## config.mk

```make
export PLATFORM = asap7
export DESIGN_NAME = fetch_stage
export DESIGN_NICKNAME = d
export VERILOG_FILES = /design/src/rtl/riscv_pkg.sv /design/src/rtl/fetch_fifo.sv /design/src/rtl/fetch_stage.sv
export SDC_FILE = /design/constraint.sdc
export NUM_CORES = 1
export LEC_CHECK = 0
export BUFFER_PORTS_ARGS = -buffer_cell BUFx2_ASAP7_75t_R
export CELL_PAD_IN_SITES_DETAIL_PLACEMENT = 1
export CELL_PAD_IN_SITES_GLOBAL_PLACEMENT = 2
export CORE_MARGIN = 1.5
export CORE_UTILIZATION = 40
export CORNER = TC
export DETAILED_ROUTE_END_ITERATION = 8
export MAX_ROUTING_LAYER = M5
export PLACE_DENSITY = 0.83
export SLEW_MARGIN = 20
export SYNTH_ARGS = -nofsm -noshare
export SYNTH_HDL_FRONTEND = slang
export SYNTH_SLANG_ARGS = --single-unit
```

## constraint.sdc

```tcl
# times in ps, capacitances in fF
create_clock -name clk_i -period 810 [get_ports clk_i]
set_clock_uncertainty 20 [all_clocks]
set_input_delay 40.5 -clock clk_i [delete_from_list [all_inputs] [get_ports clk_i]]
set_output_delay 40.5 -clock clk_i [all_outputs]
set_load 5 [all_outputs]
```

## src/rtl/riscv_pkg.sv

```systemverilog
// ============================================================================
// riscv_pkg : shared types and constants for the instruction fetch front end
// Revision  : 1.0
// ============================================================================
`default_nettype none

package riscv_pkg;

    localparam int XLEN = 32;

    // addi x0, x0, 0
    localparam logic [XLEN-1:0] NOP_INSTR = 32'h0000_0013;

    typedef struct packed {
        logic [XLEN-1:0] pc;
        logic [XLEN-1:0] instr;
    } fetch_entry_t;

endpackage

`default_nettype wire

```

## src/rtl/fetch_fifo.sv

```systemverilog
// ============================================================================
// fetch_fifo : synchronous FIFO with flush; pointers carry an extra wrap bit
// Revision   : 1.0
// ============================================================================
`default_nettype none

module fetch_fifo #(
    parameter int WIDTH = 32,
    parameter int DEPTH = 2
) (
    input  logic                     clk_i,
    input  logic                     reset_i,
    input  logic                     push_i,
    input  logic [WIDTH-1:0]         push_data_i,
    input  logic                     pop_i,
    input  logic                     flush_i,
    output logic [WIDTH-1:0]         head_o,
    output logic                     full_o,
    output logic                     empty_o,
    output logic [$clog2(DEPTH):0]   count_o
);

    localparam int AW = $clog2(DEPTH);
    localparam logic [AW:0] C_PTR_ONE = {{AW{1'b0}}, 1'b1};

    logic [AW:0]      wr_ptr_q;
    logic [AW:0]      wr_ptr_d;
    logic [AW:0]      rd_ptr_q;
    logic [AW:0]      rd_ptr_d;
    logic [WIDTH-1:0] mem_q [DEPTH];
    logic             do_push;
    logic             do_pop;

    assign empty_o = (wr_ptr_q == rd_ptr_q);
    assign full_o  = (wr_ptr_q[AW] != rd_ptr_q[AW]) &&
                     (wr_ptr_q[AW-1:0] == rd_ptr_q[AW-1:0]);
    assign count_o = wr_ptr_q - rd_ptr_q;
    assign head_o  = mem_q[rd_ptr_q[AW-1:0]];

    assign do_push = push_i && !full_o && !flush_i;
    assign do_pop  = pop_i && !empty_o && !flush_i;

    always_comb begin
        wr_ptr_d = wr_ptr_q;
        rd_ptr_d = rd_ptr_q;
        if (flush_i) begin
            wr_ptr_d = '0;
            rd_ptr_d = '0;
        end else begin
            if (do_push) wr_ptr_d = wr_ptr_q + C_PTR_ONE;
            if (do_pop)  rd_ptr_d = rd_ptr_q + C_PTR_ONE;
        end
    end

    always_ff @(posedge clk_i or negedge reset_i) begin
        if (!reset_i) begin
            wr_ptr_q <= '0;
            rd_ptr_q <= '0;
        end else begin
            wr_ptr_q <= wr_ptr_d;
            rd_ptr_q <= rd_ptr_d;
        end
    end

    // Storage needs no reset: entries are only read once the pointers say so.
    always_ff @(posedge clk_i) begin
        if (do_push) mem_q[wr_ptr_q[AW-1:0]] <= push_data_i;
    end

endmodule

`default_nettype wire

```

## src/rtl/fetch_stage.sv

```systemverilog
// ============================================================================
// fetch_stage : IF stage - PC ownership, credit-limited imem requests,
//               instruction buffering and redirect squashing
// Revision    : 1.0
// ============================================================================
`default_nettype none

module fetch_stage
    import riscv_pkg::*;
#(
    parameter logic [31:0] RESET_PC = 32'h0000_0000,
    parameter int          DEPTH    = 2
) (
    input  logic             clk_i,
    input  logic             reset_i,
    output logic             imem_req_valid_o,
    input  logic             imem_req_ready_i,
    output logic [XLEN-1:0]  imem_req_addr_o,
    input  logic             imem_rsp_valid_i,
    input  logic [XLEN-1:0]  imem_rsp_data_i,
    input  logic             redirect_valid_i,
    input  logic [XLEN-1:0]  redirect_pc_i,
    input  logic             stall_i,
    output logic             if_valid_o,
    output logic [XLEN-1:0]  if_instr_o,
    output logic [XLEN-1:0]  if_pc_o,
    output logic [XLEN-1:0]  if_pc_plus4_o
);

    localparam int CW = $clog2(DEPTH) + 1;
    localparam logic [CW:0]   C_DEPTH = (CW+1)'(DEPTH);
    localparam logic [CW-1:0] C_ONE   = {{(CW-1){1'b0}}, 1'b1};

    logic [XLEN-1:0] pc_q;
    logic [XLEN-1:0] pc_d;
    logic [CW-1:0]   drop_q;
    logic [CW-1:0]   drop_d;

    logic [CW-1:0]   outstanding;
    logic [CW-1:0]   buf_count;
    logic [CW:0]     in_use;
    logic            tag_full;
    logic            tag_empty;
    logic            buf_full;
    logic            buf_empty;
    logic [XLEN-1:0] tag_head;
    fetch_entry_t    rsp_entry;
    fetch_entry_t    buf_head;

    logic            req_fire;
    logic            rsp_keep;
    logic            consume;

    // Every outstanding request owns a buffer slot, so the buffer never overflows.
    assign in_use           = {1'b0, outstanding} + {1'b0, buf_count};
    assign imem_req_valid_o = reset_i && !redirect_valid_i && !tag_full &&
                              (in_use < C_DEPTH);
    assign imem_req_addr_o  = pc_q;
    assign req_fire         = imem_req_valid_o && imem_req_ready_i;

    assign rsp_keep  = imem_rsp_valid_i && !tag_empty && !buf_full &&
                       (drop_q == '0) && !redirect_valid_i;
    assign consume   = !buf_empty && !stall_i && !redirect_valid_i;
    assign rsp_entry = '{pc: tag_head, instr: imem_rsp_data_i};

    always_comb begin
        pc_d = pc_q;
        if (redirect_valid_i) begin
            pc_d = {redirect_pc_i[XLEN-1:2], 2'b00};
        end else if (req_fire) begin
            pc_d = pc_q + 32'd4;
        end
    end

    // On redirect, every request still in flight after this edge is stale.
    always_comb begin
        drop_d = drop_q;
        if (redirect_valid_i) begin
            drop_d = outstanding - {{(CW-1){1'b0}}, imem_rsp_valid_i};
        end else if (imem_rsp_valid_i && (drop_q != '0)) begin
            drop_d = drop_q - C_ONE;
        end
    end

    always_ff @(posedge clk_i or negedge reset_i) begin
        if (!reset_i) begin
            pc_q   <= RESET_PC;
            drop_q <= '0;
        end else begin
            pc_q   <= pc_d;
            drop_q <= drop_d;
        end
    end

    fetch_fifo #(
        .WIDTH (XLEN),
        .DEPTH (DEPTH)
    ) u_tag_q (
        .clk_i       (clk_i),
        .reset_i     (reset_i),
        .push_i      (req_fire),
        .push_data_i (pc_q),
        .pop_i       (imem_rsp_valid_i),
        .flush_i     (1'b0),
        .head_o      (tag_head),
        .full_o      (tag_full),
        .empty_o     (tag_empty),
        .count_o     (outstanding)
    );

    fetch_fifo #(
        .WIDTH ($bits(fetch_entry_t)),
        .DEPTH (DEPTH)
    ) u_ibuf (
        .clk_i       (clk_i),
        .reset_i     (reset_i),
        .push_i      (rsp_keep),
        .push_data_i (rsp_entry),
        .pop_i       (consume),
        .flush_i     (redirect_valid_i),
        .head_o      (buf_head),
        .full_o      (buf_full),
        .empty_o     (buf_empty),
        .count_o     (buf_count)
    );

    assign if_valid_o    = !buf_empty;
    assign if_instr_o    = if_valid_o ? buf_head.instr : NOP_INSTR;
    assign if_pc_o       = if_valid_o ? buf_head.pc : '0;
    assign if_pc_plus4_o = if_valid_o ? (buf_head.pc + 32'd4) : '0;

endmodule

`default_nettype wire

```

## asap7_excerpts/config.mk

```make
# From asap7/config.mk (excerpt)
# The design's config.mk overrides what is set with ?=.
export DONT_USE_CELLS          = *x1p*_ASAP7* *xp*_ASAP7*
export DONT_USE_CELLS          += SDF* ICG*
export PLACE_DENSITY ?= 0.60
export MIN_ROUTING_LAYER       ?= M2
export MIN_CLK_ROUTING_LAYER   ?= M4
export MAX_ROUTING_LAYER       ?= M7
```

## asap7_excerpts/tech.lef

```lef
# From asap7/lef/asap7_tech_1x_201209.lef (excerpt)
LAYER M2
  TYPE ROUTING ;
  DIRECTION HORIZONTAL ;
  WIDTH 0.018 ;
  PITCH 0.045 0.036 ;
END M2
LAYER M3
  TYPE ROUTING ;
  DIRECTION VERTICAL ;
  PITCH 0.036 ;
  WIDTH 0.018 ;
END M3
LAYER M4
  TYPE ROUTING ;
  DIRECTION HORIZONTAL ;
  PITCH 0.048 ;
  WIDTH 0.024 ;
END M4
LAYER M5
  TYPE ROUTING ;
  DIRECTION VERTICAL ;
  PITCH 0.048 ;
  WIDTH 0.024 ;
END M5
LAYER M6
  TYPE ROUTING ;
  DIRECTION HORIZONTAL ;
  PITCH 0.064 ;
  WIDTH 0.032 ;
END M6
LAYER M7
  TYPE ROUTING ;
  DIRECTION VERTICAL ;
  PITCH 0.064 ;
  WIDTH 0.032 ;
  TYPE ROUTING ;
  DIRECTION VERTICAL ;
END M7
# From asap7/lef/asap7sc7p5t_28_R_1x_220121a.lef (excerpt)
SITE asap7sc7p5t
  CLASS CORE ;
  SIZE 0.054 BY 0.270 ;
END asap7sc7p5t
```

## asap7_excerpts/setRC.tcl

```tcl
# From asap7/setRC.tcl (excerpt)
# kohm/um and fF/um, for estimates until the routed wires are extracted.
set_layer_rc -layer M2 -resistance 4.62311E-02 -capacitance 1.84542E-01
set_layer_rc -layer M3 -resistance 3.63251E-02 -capacitance 1.53955E-01
set_layer_rc -layer M4 -resistance 2.03083E-02 -capacitance 1.89434E-01
set_layer_rc -layer M5 -resistance 1.93005E-02 -capacitance 1.71593E-01
set_layer_rc -layer M6 -resistance 1.18619E-02 -capacitance 1.76146E-01
set_layer_rc -layer M7 -resistance 1.25311E-02 -capacitance 1.47030E-01
set_wire_rc -signal -resistance 3.23151E-02 -capacitance 1.73323E-01
set_wire_rc -clock -resistance 5.13971E-02 -capacitance 1.44549E-01
```

## asap7_excerpts/cells.lib

```liberty
/* Parts of the Liberty data used for synthesis and timing (excerpt, values as in the source). It
   holds, for a selection of cell families, the type with the most total area after synthesis. It
   also covers part of the worst setup path after synthesis. Delay tables are given for some arcs of
   that path, cut to the rows and columns near its slews and loads. Of an arc's conditions, only
   those that set its delay on the path are kept. Units and nominal conditions, the same in each
   file, are given once. Everything else is left out. */
/* asap7/lib/NLDM/asap7sc7p5t_AO_RVT_TT_nldm_211120.lib.gz */
library (asap7sc7p5t_AO_RVT_TT_nldm_211120) {
  delay_model : table_lookup;
  capacitive_load_unit (1,ff);
  leakage_power_unit : "1pW";
  time_unit : "1ps";
  voltage_unit : "1V";
  nom_temperature : 25;
  nom_voltage : 0.7;
  operating_conditions (PVT_0P7V_25C) {
    process : 1;
    temperature : 25;
    voltage : 0.7;
  }
  cell (AO21x1_ASAP7_75t_R) {
    area : 0.08748;
    leakage_power () {
      value : 121.333;
    }
    pin (Y) {
      direction : output;
      function : "(A1 * A2) + (B)";
    }
    pin (A1) {
      direction : input;
      capacitance : 0.556025;
    }
    pin (A2) {
      direction : input;
      capacitance : 0.57002;
    }
    pin (B) {
      direction : input;
      capacitance : 0.570737;
    }
  }
}
/* asap7/lib/NLDM/asap7sc7p5t_INVBUF_RVT_TT_nldm_220122.lib.gz */
library (asap7sc7p5t_INVBUF_RVT_TT_nldm_211120) {
  lu_table_template (delay_template_7x7_x1) {
    variable_1 : input_net_transition;
    variable_2 : total_output_net_capacitance;
  }
  cell (BUFx3_ASAP7_75t_R) {
    area : 0.08748;
    pin (Y) {
      direction : output;
      function : "A";
      timing () {
        related_pin : "A";
        timing_sense : positive_unate;
        timing_type : combinational;
        cell_fall (delay_template_7x7_x1) {
          index_1 ("5, 10, 20");
          index_2 ("2.88, 5.76");
          values ( \
            "18.8667, 22.6254", \
            "20.5664, 24.3236", \
            "24.2364, 27.9728" \
          );
        }
      }
    }
    pin (A) {
      direction : input;
      capacitance : 0.62959;
    }
  }
  cell (BUFx4f_ASAP7_75t_R) {
    area : 0.11664;
    pin (Y) {
      direction : output;
      function : "A";
      timing () {
        related_pin : "A";
        timing_sense : positive_unate;
        timing_type : combinational;
        cell_fall (delay_template_7x7_x1) {
          index_1 ("20, 40, 80");
          index_2 ("2.88, 5.76, 11.52");
          values ( \
            "22.941, 25.9408, 31.1485", \
            "29.1482, 32.2832, 37.5894", \
            "37.6572, 41.0096, 46.4767" \
          );
        }
      }
    }
    pin (A) {
      direction : input;
      capacitance : 1.00419;
    }
  }
}
/* asap7/lib/NLDM/asap7sc7p5t_OA_RVT_TT_nldm_211120.lib.gz */
library (asap7sc7p5t_OA_RVT_TT_nldm_211120) {
  lu_table_template (delay_template_7x7_x1) {
    variable_1 : input_net_transition;
    variable_2 : total_output_net_capacitance;
  }
  cell (OA21x2_ASAP7_75t_R) {
    area : 0.10206;
    pin (Y) {
      direction : output;
      function : "(A1 * B) + (A2 * B)";
      timing () {
        related_pin : "B";
        timing_sense : positive_unate;
        timing_type : combinational;
        when : "(A1 * !A2)";
        cell_fall (delay_template_7x7_x1) {
          index_1 ("10, 20");
          index_2 ("1.44, 2.88");
          values ( \
            "18.7101, 21.695", \
            "22.3075, 25.2924" \
          );
        }
      }
    }
    pin (A1) {
      direction : input;
      capacitance : 0.554684;
    }
    pin (A2) {
      direction : input;
      capacitance : 0.584891;
    }
    pin (B) {
      direction : input;
      capacitance : 0.572654;
    }
  }
}
/* asap7/lib/NLDM/asap7sc7p5t_SEQ_RVT_TT_nldm_220123.lib */
library (asap7sc7p5t_SEQ_RVT_TT_nldm_220123) {
  lu_table_template (delay_template_7x7) {
    variable_1 : input_net_transition;
    variable_2 : total_output_net_capacitance;
  }
  cell (DFFASRHQNx1_ASAP7_75t_R) {
    area : 0.37908;
    pin (QN) {
      direction : output;
      function : "IQN";
      timing () {
        related_pin : "CLK";
        timing_sense : non_unate;
        timing_type : rising_edge;
        cell_fall (delay_template_7x7) {
          index_1 ("5, 10");
          index_2 ("2.88, 5.76");
          values ( \
            "67.2161, 80.6453", \
            "68.9454, 82.3745" \
          );
        }
      }
    }
    pin (CLK) {
      direction : input;
      capacitance : 0.462899;
    }
    pin (D) {
      direction : input;
      capacitance : 0.561679;
    }
    pin (RESETN) {
      direction : input;
      capacitance : 0.73979;
    }
    pin (SETN) {
      direction : input;
      capacitance : 1.07945;
    }
    ff (IQN,IQNN) {
      clear : "!SETN";
      clocked_on : "CLK";
      next_state : "!D";
      preset : "!RESETN";
    }
  }
  cell (DFFHQNx1_ASAP7_75t_R) {
    area : 0.2916;
    leakage_power () {
      value : 229.737;
    }
    pin (QN) {
      direction : output;
      function : "IQN";
    }
    pin (CLK) {
      direction : input;
      capacitance : 0.474736;
    }
    pin (D) {
      direction : input;
      capacitance : 0.558822;
    }
    ff (IQN,IQNN) {
      clocked_on : "CLK";
      next_state : "!D";
    }
  }
}
/* asap7/lib/NLDM/asap7sc7p5t_SIMPLE_RVT_TT_nldm_211120.lib.gz */
library (asap7sc7p5t_SIMPLE_RVT_TT_nldm_211120) {
  lu_table_template (delay_template_7x7_x1) {
    variable_1 : input_net_transition;
    variable_2 : total_output_net_capacitance;
  }
  cell (AND2x2_ASAP7_75t_R) {
    area : 0.08748;
    leakage_power () {
      value : 149.786;
    }
    pin (Y) {
      direction : output;
      function : "(A * B)";
    }
    pin (A) {
      direction : input;
      capacitance : 0.483326;
    }
    pin (B) {
      direction : input;
      capacitance : 0.526322;
    }
  }
  cell (NAND2x1_ASAP7_75t_R) {
    area : 0.08748;
    leakage_power () {
      value : 91.2355;
    }
    pin (Y) {
      direction : output;
      function : "(!A) + (!B)";
      timing () {
        related_pin : "B";
        timing_sense : negative_unate;
        timing_type : combinational;
        cell_rise (delay_template_7x7_x1) {
          index_1 ("10, 20");
          index_2 ("2.88, 5.76");
          values ( \
            "19.0423, 30.5922", \
            "22.6515, 34.1504" \
          );
        }
      }
    }
    pin (A) {
      direction : input;
      capacitance : 0.990183;
    }
    pin (B) {
      direction : input;
      capacitance : 0.990331;
    }
  }
  cell (NOR2x1_ASAP7_75t_R) {
    area : 0.08748;
    leakage_power () {
      value : 82.0628;
    }
    pin (Y) {
      direction : output;
      function : "(!A * !B)";
    }
    pin (A) {
      direction : input;
      capacitance : 1.00136;
    }
    pin (B) {
      direction : input;
      capacitance : 1.01718;
    }
  }
  cell (OR3x1_ASAP7_75t_R) {
    area : 0.08748;
    pin (Y) {
      direction : output;
      function : "(A) + (B) + (C)";
      timing () {
        related_pin : "A";
        timing_sense : positive_unate;
        timing_type : combinational;
        cell_fall (delay_template_7x7_x1) {
          index_1 ("10, 20");
          index_2 ("0.72, 1.44");
          values ( \
            "26.7856, 30.3813", \
            "29.6559, 33.2429" \
          );
        }
      }
    }
    pin (A) {
      direction : input;
      capacitance : 0.591509;
    }
    pin (B) {
      direction : input;
      capacitance : 0.553062;
    }
    pin (C) {
      direction : input;
      capacitance : 0.553348;
    }
  }
  cell (OR5x1_ASAP7_75t_R) {
    area : 0.11664;
    pin (Y) {
      direction : output;
      function : "(A) + (B) + (C) + (D) + (E)";
      timing () {
        related_pin : "E";
        timing_sense : positive_unate;
        timing_type : combinational;
        cell_fall (delay_template_7x7_x1) {
          index_1 ("10, 20");
          index_2 ("1.44, 2.88, 5.76, 11.52");
          values ( \
            "51.051, 58.3369, 70.1981, 90.7104", \
            "52.9409, 60.2208, 72.0801, 92.6114" \
          );
        }
      }
    }
    pin (A) {
      direction : input;
      capacitance : 0.516661;
    }
    pin (B) {
      direction : input;
      capacitance : 0.469667;
    }
    pin (C) {
      direction : input;
      capacitance : 0.468006;
    }
    pin (D) {
      direction : input;
      capacitance : 0.468636;
    }
    pin (E) {
      direction : input;
      capacitance : 0.505944;
    }
  }
}
```

## The excerpt's cells in the synthesized netlist

Instances and area:

| library cell | count | area of all instances (um^2) |
|---|---|---|
| DFFHQNx1 | 184 | 53.654 |
| AO21x1 | 177 | 15.484 |
| DFFASRHQNx1 | 40 | 15.163 |
| NOR2x1 | 142 | 12.422 |
| NAND2x1 | 108 | 9.448 |
| AND2x2 | 106 | 9.273 |
| OA21x2 | 78 | 7.961 |
| OR3x1 | 47 | 4.112 |
| OR5x1 | 10 | 1.166 |
| BUFx3 | 7 | 0.612 |
| BUFx4f | 1 | 0.117 |
| types not in the excerpt (28) | 410 | 39.279 |
| all cells | 1310 | 168.691 |

## Worst setup path after synthesis, arc by arc

OpenSTA, ideal clock, no wires.

| launch | value |
|---|---|
| path kind | register -> output |
| launch clock arrival | 0.0 ps |

Arcs:

| library cell | timing arc | edges | slew at the input (ps) | fanout | load (fF) | arc delay (ps) | arrival at the output (ps) |
|---|---|---|---|---|---|---|---|
| DFFASRHQNx1 | CLK to QN | rise to fall | 0.0 | 5 | 4.06 | 71.0 | 71.0 |
| BUFx4f | A to Y | fall to fall | 45.7 | 10 | 5.54 | 33.3 | 104.3 |
| BUFx3 | A to Y | fall to fall | 15.1 | 10 | 5.58 | 25.9 | 130.2 |
| OR3x1 | A to Y | fall to fall | 17.1 | 1 | 0.57 | 28.1 | 158.3 |
| OA21x2 | B to Y | fall to fall | 11.3 | 2 | 1.07 | 18.4 | 176.7 |
| OR5x1 | E to Y | fall to fall | 10.2 | 6 | 3.78 | 62.1 | 238.8 |
| OR3x1 | B to Y | fall to fall | 37.3 | 5 | 4.13 | 48.9 | 287.7 |
| OR4x1 | D to Y | fall to fall | 34.3 | 1 | 0.99 | 43.5 | 331.3 |
| NAND2x1 | B to Y | fall to rise | 16.1 | 1 | 5.00 | 29.7 | 361.0 |

| at the end point | value |
|---|---|
| data arrival time | 361.0 ps |
| data required time | 749.5 ps |
| slack | 388.5 ps |

==> impl_summary.md <==
CTS
The clock sink count is 224. The longest clock path from root to sink contains 3 buffers. The post-CTS setup-driven buffer insertion count is 0. The clock-pin slew on the worst setup and hold paths is 16 ps.

CTS built an H-tree with a depth of 1. The number of clock buffers added by TritonCTS is 28. The clock root buffer master is BUFx4_ASAP7_75t_R. After clock tree synthesis, the repair step resized 0 gates.

The later pin in the worst-skew pair is clocked with a latency of 102 ps. The CTS tree is done.

Place
The number of port buffers is 191. Routability-driven placement finished with a final weighted congestion of 0.588. Once detailed placement completed, the half-perimeter wirelength came to 2.77 mm. The cell total after placement is 1,609.

Finish
0 antenna diodes ended up in the layout. The total number of nets in the final design is 1,823. The proportion of layout cells with a drive suffix above 1 is 46.0%. The area growth from synthesis to layout is 24.2%. Cells fill 50.4% of the core in the end. Once layout is complete, the cells apart from fillers number 1,925.

Drt
Using the TritonRoute via totals, the vias-per-cell ratio works out to 6.83. For this block, the via count after detailed routing is 13,146. The first routing iteration left 272 violations. The final routed DRC violation total is 0.

The first detailed-routing pass took 4 iterations. Dividing the detail-routed wire length by the instance count gives 2.24 um. Wires add up to 4.31 mm.

Once detail routing completed, the nets flagged for antenna violations numbered 0.

GRT
For this run, the total global-route usage over all layers was measured as 11.8%. The wire length of the first global-routing pass is 6.66 mm. The via count of the first global-routing pass was 12,570.

The maximum number of pins on one net before global-route repair is 64. The total overflow left after global routing is 0.

Setup path
The worst register-to-register path ends at u_ibuf.mem_q[1][17]. The start of the worst register-to-register path is u_ibuf.rd_ptr_q[0]. The worst register-to-register path has a depth of 10.

The worst endpoint required time is 750 ps. The critical path in this run is classified as reg2out. STA classifies the critical path endpoint as an output pin. Of all nets on the critical path, the largest fanout is 58. The worst setup slack for register-to-register paths is 247 ps. STA classifies the critical path startpoint as a flop.

The data arrival time of the critical path is 614 ps.

Synthesis
After synthesis, the cell types taking the most area are DFFHQNx1_ASAP7_75t_R, AO21x1_ASAP7_75t_R, DFFASRHQNx1_ASAP7_75t_R, NOR2x1_ASAP7_75t_R, NAND2x1_ASAP7_75t_R. The Yosys warning count is 1. By area, the combinational part of the netlist is dominated by simple AND/OR/NAND/NOR gates. The share of the Yosys chip area taken by registers is 40.8%. Summing every instance area after synthesis gives 169 um^2. After Yosys synthesis, and, or, nand and nor cells account for 26.5% of the synthesized area. The synthesized netlist devotes 22.2% of its cell area to compound gates. After synthesis the netlist holds a flip-flop and latch count of 224. In the synthesized netlist the dominant register cell turns out to be DFFHQNx1_ASAP7_75t_R. The post-synthesis xor/xnor area fraction is 4.09%. The mean area per synthesized cell is 0.129 um^2. The number of different library cells used by synthesis comes to 39. The largest total area in the synthesized netlist belongs to DFFHQNx1_ASAP7_75t_R. The post-synthesis cell count is 1,310. The share of synthesized registers carrying an async set or reset is 17.9%.

The post-synthesis share of cell area spent on full adders, half adders and majority gates is 0.0778%. The area share of the largest cell type after synthesis is 31.8%.

Hold path
The worst min-delay path category is in2async.

STA
The share of the clock period used by the worst path after layout is 83.3%. The final number of max-transition violations was 0. In this run the tightest slew margin relative to its limit is 31.9%. The final setup violation count is 0.

For the final routed database, the setup TNS stands at 0 ps. For the pin with the worst max-slew slack, the measured transition is 218 ps. Setup repair after global routing left no endpoint under its margin. The worst path needs 675 ps of the cycle, external delays included. The total count of hold-check failures in the final report is 0. The maximum frequency from static timing analysis is 1.48 GHz.

Die
The height of the chip is 23.5 um. The initial cell density of the core is 40.6%. 200 I/O pins were placed. The area of the core is 416 um^2. The total number of placement rows is 75. The total die area is 554 um^2. In this run the horizontal extent of the chip is 23.5 um.

Power and ir drop
The switching power as a share of total power is 36.7%. For this design the static power due to leakage is 176 nW. The combinational power share is 48.2%. The internal power summed over all cells is 1.15 mW. The net switching power of the design is 667 uW. The design draws 1.82 mW.

The worst-case IR drop observed on VDD is 0.00210 V. The power share of the sequential group is 36.4%. The fraction of power consumed by the clock network is 15.4%. The cell area power density is 8680 mW/mm^2.

Flow run
Across the run, the number of max-cap violations was 0.

Outcome
The run finished with clean final reports.
==> critical path, cell delays in order, from the launching register on <==
cell                     delay [ps]
DFFASRHQNx1_ASAP7_75t_R          66
BUFx3_ASAP7_75t_R                65
XNOR2x2_ASAP7_75t_R              54
AND2x2_ASAP7_75t_R               80
INVx2_ASAP7_75t_R                68
BUFx3_ASAP7_75t_R                61
OA211x2_ASAP7_75t_R              62
BUFx2_ASAP7_75t_R                29
==> layer usage <==
metal	vias up	routed length (um)	GRT usage, %
M1	5224	-	-
M2	7201	1830	21.8
M3	590	2040	18.3
M4	131	299	2.04
M5	0	134	1.91
M6	0	0	-
M7	-	0	-
==> logic make-up (layout without fill, tap and decap cells) <==
group | after synthesis | in the layout
AO/OA/AOI/OAI | 364 | 364
flip-flops | 224 | 224
adder cells (fa/ha/maj) | 1 | 1
XOR/XNOR | 43 | 43
AND/OR/NAND/NOR | 501 | 501
buffers and inverters | 175 | 596
other | 2 | 46
==> cell usage in the layout (no fill, tap or decap), types with 28 or more instances in the layout <==
cell / synthesis / final
AO21x1_ASAP7_75t_R: 177 / 177
DFFHQNx1_ASAP7_75t_R: 184 / 184
AOI21x1_ASAP7_75t_R: 32 / 32
OR3x1_ASAP7_75t_R: 47 / 47
BUFx2_ASAP7_75t_R: 91 / 468
DFFASRHQNx1_ASAP7_75t_R: 40 / 40
NOR2x1_ASAP7_75t_R: 142 / 142
TIEHIx1_ASAP7_75t_R: 1 / 40
OA21x2_ASAP7_75t_R: 78 / 78
AND3x1_ASAP7_75t_R: 38 / 38
NAND2x1_ASAP7_75t_R: 108 / 108
OA211x2_ASAP7_75t_R: 33 / 33
AND2x2_ASAP7_75t_R: 106 / 106
INVx1_ASAP7_75t_R: 75 / 73
BUFx8_ASAP7_75t_R: 0 / 28
==> sequential cells by signal, summed over array words and instances (netlist names) <==
name,count
drop_q,2
imem_req_addr_o,30
u_ibuf.mem_q,124
u_ibuf.rd_ptr_q,2
u_ibuf.wr_ptr_q,2
u_tag_q.mem_q,60
u_tag_q.rd_ptr_q,2
u_tag_q.wr_ptr_q,2
==> worst max-delay path by stage <==
| stage | start | endpoint | slack (ps) | cells past startpoint |
|---|---|---|---|---|
| after floorplan | u_ibuf.rd_ptr_q[0] | if_pc_plus4_o[30] | 389 | 8 |
| after global placement | u_ibuf.rd_ptr_q[0] | if_pc_plus4_o[10] | 231 | 7 |
| after detailed placement | u_ibuf.rd_ptr_q[0] | if_pc_plus4_o[10] | 227 | 7 |
| after CTS | u_ibuf.rd_ptr_q[0] | if_pc_plus4_o[10] | 118 | 7 |
| after global routing | u_ibuf.rd_ptr_q[0] | if_pc_plus4_o[10] | 102 | 7 |
| final | u_ibuf.rd_ptr_q[0] | if_pc_plus4_o[10] | 135 | 7 |
==> timing repair <==
action                     4_1_cts  5_1_grt
hold endpoints to repair       140       11
hold buffers                   253       11
setup endpoints to repair        0        0
==> metrics by stage <==
stage | hold WS [ps] | instance area (um^2) | setup WS, ps
floorplan | -0.663 | 171 | 389
global placement | 44.3 | 183 | 231
detailed placement | 44.2 | 183 | 227
CTS | 0.0706 | 209 | 118
global route | 0.0538 | 209 | 102
finish | 5.75 | 209 | 135
==> layout make-up <==
| class | count | area, um^2 |
|---|---|---|
| Inverter | 76 | 3.38 |
| Fill cell | 2938 | 206 |
| Timing Repair Buffer | 468 | 34.5 |
| Clock inverter | 1 | 0.117 |
| Clock buffer | 51 | 7.13 |
| Tap cell | 150 | 4.37 |
| Tie cell | 46 | 2.01 |
| Multi-Input combinational cell | 909 | 89.1 |
| Sequential cell | 224 | 68.8 |
==> cell usage after synthesis, types with 5 or more instances <==
library cell	instances
BUFx3_ASAP7_75t_R	7
INVx1_ASAP7_75t_R	75
AOI21x1_ASAP7_75t_R	32
AOI211x1_ASAP7_75t_R	5
AND2x2_ASAP7_75t_R	106
OR3x1_ASAP7_75t_R	47
DFFASRHQNx1_ASAP7_75t_R	40
OA211x2_ASAP7_75t_R	33
DFFHQNx1_ASAP7_75t_R	184
OR5x1_ASAP7_75t_R	10
AO21x1_ASAP7_75t_R	177
OAI21x1_ASAP7_75t_R	12
BUFx2_ASAP7_75t_R	91
OR4x1_ASAP7_75t_R	18
XOR2x2_ASAP7_75t_R	19
NOR2x1_ASAP7_75t_R	142
NAND2x1_ASAP7_75t_R	108
AND3x1_ASAP7_75t_R	38
OA21x2_ASAP7_75t_R	78
OR2x2_ASAP7_75t_R	24
XNOR2x2_ASAP7_75t_R	24
AO22x1_ASAP7_75t_R	5
AO221x1_ASAP7_75t_R	6
AO32x1_ASAP7_75t_R	6
==> power groups by stage <==
stage | clock, mW | sequential (mW) | combinational [mW]
floorplan | 0 | 0.658 | 0.719
global placement | 0 | 0.670 | 0.826
detailed placement | 0 | 0.672 | 0.833
CTS | 0.282 | 0.662 | 0.877
global route | 0.296 | 0.670 | 0.920
finish | 0.280 | 0.662 | 0.876
No activity file was read; power rests on OpenSTA's default activity.
